**config.mk**
```make
export PLATFORM = ihp-sg13g2
export DESIGN_NAME = output_divide_round_flat
export DESIGN_NICKNAME = d
export VERILOG_FILES = /design/src/rtl/output_divide_round_if.sv /design/src/rtl/output_divide_round.sv /design/src/flat_wrapper.sv
export SDC_FILE = /design/constraint.sdc
export NUM_CORES = 1
export LEC_CHECK = 0
export ABC_AREA = 1
export BUFFER_PORTS_ARGS = -buffer_cell sg13g2_buf_1
export CAP_MARGIN = 5
export CELL_PAD_IN_SITES_DETAIL_PLACEMENT = 1
export CELL_PAD_IN_SITES_GLOBAL_PLACEMENT = 1
export CORE_MARGIN = 20
export CORE_UTILIZATION = 46
export DETAILED_ROUTE_END_ITERATION = 8
export MAX_ROUTING_LAYER = Metal4
export PLACE_DENSITY_LB_ADDON = 0.1
export SETUP_SLACK_MARGIN = 0.2
export SKIP_LAST_GASP = 1
export SLEW_MARGIN = 25
export SYNTH_ARGS = -nofsm -noshare
export SYNTH_HDL_FRONTEND = slang
export SYNTH_SLANG_ARGS = --single-unit
```
**constraint.sdc**
```tcl
create_clock -name clock -period 5.45 [get_ports clock]
set_input_delay 1.09 -clock clock [delete_from_list [all_inputs] [get_ports clock]]
set_output_delay 1.09 -clock clock [all_outputs]
set_load 0.01 [all_outputs]
```
**src/rtl/output_divide_round_if.sv**
```systemverilog
// output_divide_round_if: operand stream into the divider and the pixel stream out of it.
// master drives DataIn/Denom/StartIn and observes StartOut/PixelOut/PixelCount/FrameDone.
// slave is the opposite side.
interface output_divide_round_if #(parameter int CNT_W = 19);
  logic [27:0] DataIn;
  logic [19:0] Denom;
  logic StartIn;
  logic StartOut;
  logic [7:0] PixelOut;
  logic [CNT_W-1:0] PixelCount;
  logic FrameDone;
  modport master (output DataIn, Denom, StartIn, input StartOut, PixelOut, PixelCount, FrameDone);
  modport slave (input DataIn, Denom, StartIn, output StartOut, PixelOut, PixelCount, FrameDone);
endinterface

```
**src/rtl/output_divide_round.sv**
```systemverilog
// output_divide_round: 10-stage pipelined round-to-nearest divide producing saturated 8-bit pixels.
// clock/reset_n: rising-edge clock, async active-low reset.
// bus.DataIn/Denom/StartIn: numerator, denominator, operand valid.
// bus.StartOut/PixelOut: result valid and pixel. bus.PixelCount/FrameDone: per-frame counter and last-pixel pulse.
module output_divide_round #(
  parameter int NUM_PIXELS = 307200,
  parameter int CNT_W = 19
) (
  input logic clock,
  input logic reset_n,
  output_divide_round_if.slave bus
);
  localparam logic [CNT_W-1:0] LAST = CNT_W'(NUM_PIXELS - 1);
  logic [9:0] v_q;
  logic [27:0] r_q [9];
  logic [27:0] r_d [9];
  logic [19:0] d_q [9];
  logic [19:0] d_d [9];
  logic [7:0] q_q [9];
  logic [7:0] q_d [9];
  logic [8:0] z_q, z_d, ov_q, ov_d;
  logic [7:0] pix_q, pix_d;
  logic [CNT_W-1:0] cnt_q, cnt_d;
  logic [27:0] sh;
  logic ge, up;
  logic [8:0] qr;
  always_comb begin
    sh = '0;
    ge = 1'b0;
    r_d[0] = bus.StartIn ? bus.DataIn : '0;
    d_d[0] = bus.StartIn ? bus.Denom : '0;
    q_d[0] = '0;
    z_d[0] = bus.StartIn && bus.Denom == '0;
    ov_d[0] = bus.StartIn && bus.DataIn >= {bus.Denom, 8'd0};
    for (int k = 1; k < 9; k++) begin
      sh = {8'd0, d_q[k-1]} << (8 - k);
      ge = r_q[k-1] >= sh;
      r_d[k] = !v_q[k-1] ? '0 : ge ? r_q[k-1] - sh : r_q[k-1];
      d_d[k] = v_q[k-1] ? d_q[k-1] : '0;
      q_d[k] = v_q[k-1] ? q_q[k-1] | (8'(ge) << (8 - k)) : '0;
      z_d[k] = v_q[k-1] & z_q[k-1];
      ov_d[k] = v_q[k-1] & ov_q[k-1];
    end
    // remainder is below D here, so doubling it in 29 bits is exact
    up = {r_q[8], 1'b0} >= {9'd0, d_q[8]};
    qr = {1'b0, q_q[8]} + {8'd0, up};
    pix_d = (!v_q[8] || z_q[8]) ? '0 : (ov_q[8] || qr[8]) ? 8'd255 : qr[7:0];
    cnt_d = !v_q[9] ? cnt_q : cnt_q == LAST ? '0 : cnt_q + 1'b1;
  end
  always_ff @(posedge clock or negedge reset_n) begin
    if (!reset_n) begin
      v_q <= '0;
      z_q <= '0;
      ov_q <= '0;
      pix_q <= '0;
      cnt_q <= '0;
      for (int k = 0; k < 9; k++) begin
        r_q[k] <= '0;
        d_q[k] <= '0;
        q_q[k] <= '0;
      end
    end else begin
      v_q <= {v_q[8:0], bus.StartIn};
      z_q <= z_d;
      ov_q <= ov_d;
      pix_q <= pix_d;
      cnt_q <= cnt_d;
      for (int k = 0; k < 9; k++) begin
        r_q[k] <= r_d[k];
        d_q[k] <= d_d[k];
        q_q[k] <= q_d[k];
      end
    end
  end
  assign bus.StartOut = v_q[9];
  assign bus.PixelOut = pix_q;
  assign bus.PixelCount = cnt_q;
  assign bus.FrameDone = v_q[9] && cnt_q == LAST;
endmodule

```
**src/flat_wrapper.sv**
```systemverilog
// flat-port wrapper written by rule: the top's interface ports become plain ports
module output_divide_round_flat 
#(
  parameter int NUM_PIXELS = 307200,
  parameter int CNT_W = 19
)
  (clock, reset_n, bus_DataIn, bus_Denom, bus_StartIn, bus_StartOut, bus_PixelOut, bus_PixelCount, bus_FrameDone);
  output_divide_round_if #(.CNT_W(CNT_W)) bus_i ();
  input logic clock;
  input logic reset_n;
  input wire logic [$bits(bus_i.DataIn)-1:0] bus_DataIn;
  input wire logic [$bits(bus_i.Denom)-1:0] bus_Denom;
  input wire logic [$bits(bus_i.StartIn)-1:0] bus_StartIn;
  output wire logic [$bits(bus_i.StartOut)-1:0] bus_StartOut;
  output wire logic [$bits(bus_i.PixelOut)-1:0] bus_PixelOut;
  output wire logic [$bits(bus_i.PixelCount)-1:0] bus_PixelCount;
  output wire logic [$bits(bus_i.FrameDone)-1:0] bus_FrameDone;
  assign bus_i.DataIn = bus_DataIn;
  assign bus_i.Denom = bus_Denom;
  assign bus_i.StartIn = bus_StartIn;
  assign bus_StartOut = bus_i.StartOut;
  assign bus_PixelOut = bus_i.PixelOut;
  assign bus_PixelCount = bus_i.PixelCount;
  assign bus_FrameDone = bus_i.FrameDone;
  output_divide_round #(.NUM_PIXELS(NUM_PIXELS), .CNT_W(CNT_W)) u_core (.clock(clock), .reset_n(reset_n), .bus(bus_i));
endmodule
```
-- Yosys cells after proc, flatten, opt, wreduce, memory -nomap -nowiden
Index checks and enable logic that the tools add are counted.
Widths: inputs -> output; s select.
- $add $sub $neg: 10
- magnitude comparators: 10
- equal/unequal tests: 1
- mux-type cells: 37
- bitwise gates (word level): 23
- reduce and logical (&&, ||, !) cells: 7
- operator list (cell ; number):
    $mux 28 ; 17
    $mux 20 ; 9
    $mux 8 ; 10
    $ge 29x20->1 ; 1
    $ge 28x20->1 ; 1
    $ge 28x21->1 ; 1
    $ge 28x22->1 ; 1
    $ge 28x23->1 ; 1
    $ge 28x24->1 ; 1
    $ge 28x25->1 ; 1
    $ge 28x26->1 ; 1
    $ge 28x27->1 ; 1
    $ge 28x28->1 ; 1
    $sub 28x20->28 ; 1
    $sub 28x21->28 ; 1
    $sub 28x22->28 ; 1
    $sub 28x23->28 ; 1
    $sub 28x24->28 ; 1
    $sub 28x25->28 ; 1
    $sub 28x26->28 ; 1
    $sub 28x27->28 ; 1
    $logic_not 20->1 ; 1
    $add 19x1->19 const B ; 1
    $eq 19x19->1 const B ; 1
    other kinds (13) ; 31
- bits in registers: 551
- input bits: 51
- output and inout port bits: 29

-- Longest topological paths before layout
Gate-level depths: netlist of run 1.
- depth in word-level cells: 5
- mapped depth: 29
- mapped depth without buffers: 27

-- Worst setup path before layout of run 1
Ideal clock, no wire load.
- path type: register -> output
- start point: reg u_core.v_q[9]
- end point: out bus_FrameDone
- arrival: 1513 ps
- data required time: 4360 ps
- slack: 2847 ps
- cell stages (with the launch flop): 15
- buffers on the path: 0
- cells stage by stage: dfrbpq_1 nand2_1 nor2b_2 nand2_1 nor2b_2 nand2_1 nor2b_2 nand2_1 nor2b_2 nand2_1 nor2b_2 nand2_1 nor2b_2 inv_1 nor4_1
- word-level cells in the longest chain between the ends: 1
- ends and longest elaborated chain (item ; line ; RTL):
    from (decl) ; output_divide_round.sv:14 ; logic [9:0] v_q;
    from (signal assigned) ; output_divide_round.sv:63 ; v_q <= {v_q[8:0], bus.StartIn};
    $logic_and 1x1->1 ; output_divide_round.sv:78 ; assign bus.FrameDone = v_q[9] && cnt_q == LAST;
    to (decl) ; flat_wrapper.sv:17 ; output wire logic [$bits(bus_i.FrameDone)-1:0] bus_FrameDone;
No other way between the ends.

-- Final worst setup path of run 1
- start point: reg u_core.cnt_q[0], in the netlist u_core.bus.PixelCount[0]
- end point: out bus_FrameDone
- word-level cells in the longest chain between the ends: 2
- ends and longest elaborated chain (item ; line ; RTL):
    from (decl) ; output_divide_round.sv:23 ; logic [CNT_W-1:0] cnt_q, cnt_d;
    from (signal assigned) ; output_divide_round.sv:67 ; cnt_q <= cnt_d;
    $eq 19x19->1 ; output_divide_round.sv:78 ;
    $logic_and 1x1->1 ; output_divide_round.sv:78 ;
No other way between the ends.

==> flow_summary.yaml, run 1 <==
finish:
  mostFrequentLayoutCell: "nand2_1"
  syn2layout_area_growth_pct: 8.77
  final_cells: 3619
  final_cell_mix: "639 x nand2_1, 632 x inv_1, 523 x dfrbpq_1, 312 x nor2_1, 260 x buf_1"
  fin_nets: 3657
  drive_gt1_frac: 0.0779
  antenna_cells: 0
  design_area_sq_um: 54400
setup_path:
  critPathMaxFanout: 5
  timing.rr.end: "u_core.r_q[90]"
  r2r_cells: 27
  rr_startpoint: "u_core.d_q[80]"
  worstPathRequired_ns: 4.36
  critPathKind: "reg -> out"
  arrival_ns: 2.15
  timing.critical_path.from_type: "flip-flop"
  r2r_slack_ns: 2.49
  crit_path_end_kind: "output pin"
clock_network:
  clock_sinks: 523
  postCtsSetupBuffers: 0
  clk_latency_ns: 0.33
  cts_made_buffers: 83
  h-tree-depth: 4
  clk_pin_slew_ns: 0.02
  cts-resized-gates: 0
  cts_tree: "built"
  postCtsHoldBufs: 0
  cts-root-buf: "buf_16"
  clockBufferDepth: 3
sta:
  drv_fanout: 1
  fmax_ghz: 0.309
  finalCriticalPeriod_ns: 3.24
  slew_violations: 0
  skew_ns: 0.00822
  final-setup-viol-count: 0
  hold_viol_final: 0
  finalHoldWorstSlack_ns: 0.217
  fin_crit_sh: 0.594
  relSlewSlack: 0.809
  tns_ns: 0
  rsz0062_at_grt: "false"
  worstMarginPinSlew_ns: 0.479
die:
  io_pins: 80
  core_sq_um: 107000
  die_w_microns: 370
  die-area_sq_um: 137000
  taps: 0
  die_y_microns: 370
  rows: 86
  start_util: 0.467
synth:
  ys_ff_latch: 523
  synth_seq_area_share: 0.512
  avgSynthCellArea_sq_um: 14.8
  ys_warn_count: 1
  syn_area_sq_um: 50000
  synth_cell_type_count: 35
  synthFlopType: "dfrbpq_1"
  syn_nets: 3439
  syn_inst: 3388
detailed_routing:
  dr.first_iter.drc_count: 839
  routed_wl_mm: 78.5
  final_antenna_net_count: 0
  via_count: 20200
  drt_pass1_iterations: 4
  drc_errors: 0
  viasPerCell: 5.57
  avgRoutedWirePerCell_microns: 21.7
job:
  max_cap_violations: 0
power_and_ir_drop:
  p_per_area_nw_per_um2: 236
  p_leak_nw: 3230
  total_power_w: 0.0128
  peakVddDrop_v: 0.00651
min_path:
  min_path_cells: 0
  min_path_type: "reg -> reg"
  holdPathEnd: "u_core.v_q[9]"
  hold_start: "u_core.v_q[8]"
placement:
  place_congestion: 0.598
  dp.cells: 3521
  port_buffers: 79
  dp.final_hpwl_mm: 63.5
  postPlaceCellArea_sq_um: 50000
global_route:
  grt_pass1_vias: 20900
  antenna_found_initial: 0
  grt_pass1_wl_mm: 130
  grt_max_degree: 17
  overflow: 0
  grtUsageTotal: 0.104
run_status:
  violations: "max-fanout violations"
  status: "complete, but fails checks"
## flip-flops by register name, summed over array words and instances (netlist names)
signal and flops:
u_core.r_q 252, u_core.bus.PixelOut 8, u_core.z_q 9, u_core.bus.PixelCount 19
u_core.d_q 180, u_core.ov_q 9, u_core.v_q 10, u_core.q_q 36
## critical path, stage by stage, from the launching register on
cell      delay (ns)
dfrbpq_1        0.20
nand2_1         0.10
nor2b_2         0.08
nand2_1         0.10
nor2b_2         0.09
nand2_1         0.10
nor2b_2         0.08
nand2_1         0.09
nor2b_2         0.07
nand2_1         0.10
nor2b_2         0.09
nand2_1         0.11
nor2b_2         0.08
inv_1           0.04
nor4_1          0.31
buf_1           0.18
## report_power, final
| group | switching [W] | internal, W |
|---|---|---|
| combinational | 0.00176 | 0.00111 |
| clock | 0.00116 | 0.00261 |
| sequential | 0.000239 | 0.00596 |
| total | 0.00315 | 0.00967 |
## cell type report
class / instances / area, sq um
fill: 7308 / 52600
multi-input combinational: 2088 / 18800
inverter: 649 / 3600
clock buffer: 98 / 4450
timing repair buffer: 261 / 1900
sequential: 523 / 25600
## per-stage QoR
step | worst slack [ns] | utilization
2_1_floorplan | 2.85 | -
3_3_place_gp | 2.60 | 0.467
3_5_place_dp | 2.49 | 0.467
4_1_cts | 2.07 | 0.508
5_1_grt | 1.81 | 0.508
6_report | 2.21 | 0.508
## how the worst max path moves through the flow
stage / depth (start not counted) / start / endpoint / slack [ns]
6_report: 15 / u_core.bus.PixelCount[0] / bus_FrameDone / 2.21
5_1_grt: 15 / u_core.bus.PixelCount[0] / bus_FrameDone / 1.81
4_1_cts: 15 / u_core.bus.PixelCount[0] / bus_FrameDone / 2.07
3_5_place_dp: 25 / u_core.r_q[145] / u_core.r_q[123] / 2.49
3_3_place_gp: 25 / u_core.r_q[145] / u_core.r_q[121] / 2.60
2_1_floorplan: 14 / u_core.v_q[9] / bus_FrameDone / 2.85
## layer usage
metal   vias up  track usage  wire [microns]
Metal5        -            -               0
Metal4        0      0.00117            1500
Metal3      198       0.0920           25500
Metal2     8741        0.222           51500
Metal1    11200            -               -
## synthesized netlist by cell type (15+ instances only)
| library cell | n | share of area |
|---|---|---|
| a21oi_1 | 210 | 0.038 |
| a21oi_2 | 37 | 0.011 |
| a22oi_1 | 48 | 0.010 |
| buf_1 | 71 | 0.010 |
| buf_8 | 33 | 0.016 |
| dfrbpq_1 | 523 | 0.51 |
| inv_1 | 632 | 0.069 |
| nand2_1 | 639 | 0.093 |
| nand2_2 | 97 | 0.021 |
| nand2b_1 | 119 | 0.022 |
| nand3_1 | 128 | 0.023 |
| nor2_1 | 312 | 0.045 |
| nor2b_1 | 65 | 0.012 |
| nor3_1 | 25 | 0.0045 |
| nor4_1 | 15 | 0.0033 |
| o21ai_1 | 144 | 0.026 |
| xnor2_1 | 118 | 0.034 |
| xor2_1 | 46 | 0.013 |
## logic make-up after synthesis
| group | after synthesis | share of synthesized area |
|---|---|---|
| flops | 523 | 0.512 |
| xor+xnor | 164 | 0.0476 |
| buf+inv | 777 | 0.111 |
| compound gates | 450 | 0.0882 |
| simple gates | 1474 | 0.241 |
(Power assumes the default switching activity.)
==> run 2: changes to the inputs <==
Clock period 5.45 ns to 3.09 ns, I/O delays scaled along.
==> run 2 against run 1 <==
Net effect: the run still ends with max-fanout violations unresolved; sequential power rose by 76%; cell area rose by 0.73%; global-route usage rose by 0.27 points; count of clock-buffer cells in the layout did not move; sequential share of layout area fell by 0.34 points; first-iteration DRC count rose by 0.36%; via count rose by 2.1%; combinational power rose by 83%; critical path type is now reg -> reg; largest cell class unchanged; largest power group unchanged.
==> flow_summary.yaml, run 2 (synthesis results as in run 1) <==
run_status:
  violations: "max-fanout violations"
  status: "complete, but fails checks"
setup_path:
  cp_common_cell: "nand3_1"
  cp_slowest_cell: "buf_1"
  cp_cell_sequence: "inv_4, nor2_2, a21oi_2, nand2_2, nand3_1, nand3_1, nand3_1, nand2_2, nand2_2, nand3_1, nand3_1, nand2_2, nand3_1, nand2_2, nand3_1, nand2_2, nand3_1, nand2_2, nand3_1, nand2_2, nand2_2, nand3_1, buf_1, a21oi_1"
  timing.critical_path.from_type: "flip-flop"
  crit_path_end_kind: "flip-flop"
  crit_buf_inv: 2
  critical-path-max-stage-delay_ns: 0.25
  critPathMaxFanout: 8
  worstPathRequired_ns: 3.28
  arrival_ns: 2.84
  cpLargestDelayFamily: "simple AND/OR/NAND/NOR gates"
  critPathKind: "reg -> reg"
power_and_ir_drop:
  peakVddDrop_v: 0.00981
  p_seq_frac: 0.479
  combPwrFrac: 0.229
  p_clk_frac: 0.292
  p_int_w: 0.0172
  p_switching_w: 0.00563
  p_sw_frac: 0.247
  p_per_area_nw_per_um2: 416
  p_leak_nw: 3210
  total_power_w: 0.0228
placement:
  port_buffers: 79
  place_congestion: 0.598
  dp.final_hpwl_mm: 65.0
  postPlaceCellArea_sq_um: 50200
detailed_routing:
  dr.first_iter.drc_count: 842
  drc_errors: 0
  final_antenna_net_count: 0
  drt_pass1_iterations: 4
  routed_wl_mm: 81.0
  viasPerCell: 5.64
  avgRoutedWirePerCell_microns: 22.2
  via_count: 20600
die:
  io_pins: 80
  rows: 86
  die-area_sq_um: 137000
  start_util: 0.467
  die_y_microns: 370
  core_sq_um: 107000
  die_w_microns: 370
  taps: 0
sta:
  tns_ns: 0
  worstMarginPinSlew_ns: 0.485
  skew_ns: 0.0110
  slew_violations: 0
  relSlewSlack: 0.806
  hold_viol_final: 0
  final-setup-viol-count: 0
  finalCriticalPeriod_ns: 2.65
  fmax_ghz: 0.377
  finalHoldWorstSlack_ns: 0.207
  rsz0062_at_grt: "true"
  drv_fanout: 1
  fin_crit_sh: 0.858
global_route:
  metal2_usage: 0.228
  grt_pass1_vias: 21100
  grt_use_metal4: 0.000584
  use_metal3: 0.0954
  grtUsageTotal: 0.107
  grt_pass1_wl_mm: 133
  antenna_found_initial: 1
  overflow: 0
  grt.busiest_layer: "Metal2"
  grt_max_degree: 17
finish:
  regMostFlops: "u_core.r_q"
  syn2layout_area_growth_pct: 9.56
  largest_register_ff_count: 252
  design_area_sq_um: 54800
  fin_nets: 3687
  fillers: 7333
  drive_gt1_frac: 0.0858
  final_cell_mix: "639 x nand2_1, 632 x inv_1, 523 x dfrbpq_1, 312 x nor2_1, 261 x buf_1"
  antenna_cells: 0
  top_regs: "u_core.r_q (252), u_core.d_q (180), u_core.q_q (36)"
  mostFrequentLayoutCell: "nand2_1"
min_path:
  min_path_type: "reg -> reg"
clock_network:
  clockBufferDepth: 3
  h-tree-depth: 4
  clk_pin_slew_ns: 0.02
  cts_tree: "built"
  clk_latency_ns: 0.33
  cts_made_buffers: 83
  clock_sinks: 523
  cts-root-buf: "buf_16"
job:
  max_cap_violations: 0
run 2: path summary, 6_finish.rpt:
check                           depth (start not counted)           start  slack (ns)         endpoint
worst min register to register                          0   u_core.v_q[8]        0.21    u_core.v_q[9]
worst min-delay path                                    0   u_core.v_q[8]        0.21    u_core.v_q[9]
max in group asynchronous                               5         reset_n        1.58  u_core.d_q[157]
worst max-delay path                                   24  u_core.r_q[29]        0.44    u_core.r_q[1]
worst max register to register                         24  u_core.r_q[29]        0.44    u_core.r_q[1]
min in group asynchronous                               1         reset_n        0.74  u_core.d_q[170]
run 2: final cells by class:
class / instances / area, sq um / share of cell area
multi-input cells: 2088 / 18900 / 0.344
repair buffers: 291 / 2280 / 0.0415
flip-flops and latches: 523 / 25600 / 0.467
inverters: 649 / 3600 / 0.0657
clock buffers: 98 / 4450 / 0.0811
run 2: layer usage:
metal | routed length, microns | part of all wire | vias to the layer above
Metal5 | 0 | 0 | -
Metal4 | 2040 | 0.025 | 0
Metal3 | 26700 | 0.33 | 282
Metal2 | 52300 | 0.65 | 9026
Metal1 | - | - | 11300
run 2: worst reg2reg max path, stage delays in order, from the launching register on:
cell	delay [ns]
dfrbpq_1	0.21
inv_4	0.04
nor2_2	0.07
a21oi_2	0.06
nand2_2	0.05
nand3_1	0.13
nand3_1	0.10
nand3_1	0.12
nand2_2	0.07
nand2_2	0.05
nand3_1	0.07
nand3_1	0.14
nand2_2	0.07
nand3_1	0.12
nand2_2	0.06
nand3_1	0.12
nand2_2	0.06
nand3_1	0.11
nand2_2	0.06
nand3_1	0.09
nand2_2	0.07
nand2_2	0.11
nand3_1	0.18
buf_1	0.25
a21oi_1	0.11
run 2: repair_timing:
action	in CTS	in global routing
hold buffers	0	0
setup buffers	0	10
endpoints found under the setup margin	0	52
resized for setup	0	9
run 2: through the flow:
step,worst slack [ns],std cells,util
after detailed placement,0.300,3541,0.469
final,0.440,3649,0.512
after floorplan,0.959,3388,-
after global routing,0.0542,3649,0.512
after CTS,0.212,3639,0.511
after global placement,0.360,3541,0.469
run 2: power groups by stage:
stage               clock (W)  sequential, W  combinational [W]
floorplan                   0         0.0108            0.00471
global placement            0         0.0110            0.00500
detailed placement          0         0.0110            0.00518
CTS                   0.00676         0.0109            0.00522
global route          0.00704         0.0110            0.00589
finish                0.00665         0.0109            0.00523
==> run 3: changes to the inputs <==
Settings changed: RECOVER_POWER set to 100.
==> run 3 against run 2 <==
Net effect: the run still ends with max-fanout violations unresolved; sequential cell count is the same; clock skew barely moved; final cell count stayed put; clock power is essentially flat; sequential share of layout area rose by 0.26 points; count of clock-buffer cells in the layout stayed put; non-clock buffer count unchanged; global-route usage is the same; largest power group unchanged.
==> flow_summary.yaml, run 3 (synthesis results as in run 1) <==
global_route:
  grtUsageTotal: 0.107
  overflow: 0
  metal2_usage: 0.228
  use_metal3: 0.0954
  grt_pass1_vias: 21100
  grt_max_degree: 17
  antenna_found_initial: 1
  grt_use_metal4: 0.000584
  grt.busiest_layer: "Metal2"
  grt_pass1_wl_mm: 133
die:
  die_w_microns: 370
  die-area_sq_um: 137000
  die_y_microns: 370
  taps: 0
  rows: 86
  io_pins: 80
  core_sq_um: 107000
  start_util: 0.467
placement:
  place_congestion: 0.598
  port_buffers: 79
  postPlaceCellArea_sq_um: 50200
  pre_cts_ws_ns: 0.300
  dp.final_hpwl_mm: 65.0
finish:
  regMostFlops: "u_core.r_q"
  top_regs: "u_core.r_q (252), u_core.d_q (180), u_core.q_q (36)"
  drive_gt1_frac: 0.0682
  largest_register_ff_count: 252
  mostFrequentLayoutCell: "nand2_1"
  syn2layout_area_growth_pct: 8.96
  antenna_cells: 0
  design_area_sq_um: 54500
  final_core_util: 0.509
  final_cell_mix: "666 x nand2_1, 635 x inv_1, 523 x dfrbpq_1, 314 x nor2_1, 280 x buf_1"
  fin_nets: 3687
setup_path:
  critPathKind: "reg -> reg"
  crit_path_end_kind: "flip-flop"
  cpLargestDelayFamily: "simple AND/OR/NAND/NOR gates"
  timing.rr.end: "u_core.r_q[23]"
  worstPathRequired_ns: 3.28
  critical-path-max-stage-delay_ns: 0.28
  cp_cell_sequence: "inv_4, nor2_2, a21oi_2, nand2_2, nand3_1, nand3_1, nand3_1, nand2_1, nand2_2, nand3_1, nand3_1, nand2_1, nand3_1, nand2_2, nand3_1, nand2_2, nand3_1, nand2_2, nand3_1, nand2_2, nand2_1, nand2_1, nand2_1, a21oi_1"
  cp_common_cell: "nand3_1"
  r2r_cells: 24
  crit_buf_inv: 1
  timing.critical_path.from_type: "flip-flop"
  cp_slowest_cell: "nand2_1"
  arrival_ns: 2.98
  critPathMaxFanout: 8
  r2r_slack_ns: 0.30
  rr_startpoint: "u_core.r_q[29]"
detailed_routing:
  avgRoutedWirePerCell_microns: 22.2
  dr.first_iter.drc_count: 908
  via_count: 20600
  drt_pass1_iterations: 4
  drc_errors: 0
  viasPerCell: 5.63
  final_antenna_net_count: 0
  routed_wl_mm: 81.1
min_path:
  min_path_cells: 0
  min_path_type: "reg -> reg"
  holdPathEnd: "u_core.v_q[9]"
  hold_start: "u_core.v_q[8]"
sta:
  setup_ws_ns: 0.302
  relSlewSlack: 0.840
  tns_ns: 0
  drv_fanout: 1
  skew_ns: 0.0113
  worstMarginPinSlew_ns: 0.402
  rsz0062_at_grt: "true"
  finalCriticalPeriod_ns: 2.79
  finalHoldWorstSlack_ns: 0.207
  fmax_ghz: 0.359
  final-setup-viol-count: 0
  fin_crit_sh: 0.902
  slew_violations: 0
  hold_viol_final: 0
clock_network:
  clock_sinks: 523
  clk_latency_ns: 0.33
  cts-root-buf: "buf_16"
  cts_made_buffers: 83
  cts_tree: "built"
  h-tree-depth: 4
  clockBufferDepth: 3
  clk_pin_slew_ns: 0.02
run_status:
  status: "complete, but fails checks"
  violations: "max-fanout violations"
power_and_ir_drop:
  p_leak_nw: 3220
  p_per_area_nw_per_um2: 416
  peakVddDrop_v: 0.00973
job:
  max_cap_violations: 0
==> run 3: changes by cell type in the layout (fill, tap and decap cells not counted), moves of 5 or more <==
cell     change
nand2_1     +27
nand2_2     -27
buf_1       +19
a21oi_1     +13
a21oi_2     -13
buf_2       -10
buf_4        -5
==> run 3: final cells by class <==
class / instances / area, sq um
multi-input combinational: 2088 / 18700
sequential: 523 / 25600
fill: 7356 / 52500
clock buffer: 98 / 4450
timing repair buffer: 291 / 2160
inverter: 649 / 3600
==> run 3: report_power, final <==
| group | internal [W] | switching, W | total [W] |
|---|---|---|---|
| combinational | 0.00198 | 0.00311 | 0.00509 |
| clock | 0.00460 | 0.00205 | 0.00665 |
| sequential | 0.0105 | 0.000421 | 0.0109 |
| total | 0.0171 | 0.00558 | 0.0227 |
==> run 3: per-layer routing <==
layer	share of wire	wire (microns)
Metal3	0.33	26700
Metal4	0.020	1590
Metal2	0.65	52700
Metal5	0	0
==> run 3: worst max-delay path by stage <==
stage / start / slack, ns / end / depth (start not counted)
3_5_place_dp: u_core.d_q[140] / 0.30 / u_core.r_q[192] / 24
6_report: u_core.r_q[29] / 0.30 / u_core.r_q[23] / 24
4_1_cts: u_core.v_q[9] / 0.21 / bus_FrameDone / 15
2_1_floorplan: u_core.v_q[9] / 0.96 / bus_FrameDone / 14
5_1_grt: u_core.d_q[140] / 0.03 / u_core.r_q[177] / 25
3_3_place_gp: u_core.d_q[140] / 0.36 / u_core.r_q[192] / 24
==> run 3: per-stage QoR <==
stage,cells,power [W]
2_1_floorplan,3388,0.0155
3_3_place_gp,3541,0.0160
3_5_place_dp,3541,0.0162
4_1_cts,3639,0.0229
5_1_grt,3649,0.0238
6_report,3649,0.0227
==> run 3: repair_timing <==
item | 4_1_cts | 5_1_grt
hold buffers | 0 | 0
endpoints found under the setup margin | 0 | 52
resized for setup | 0 | 9
setup buffers | 0 | 10
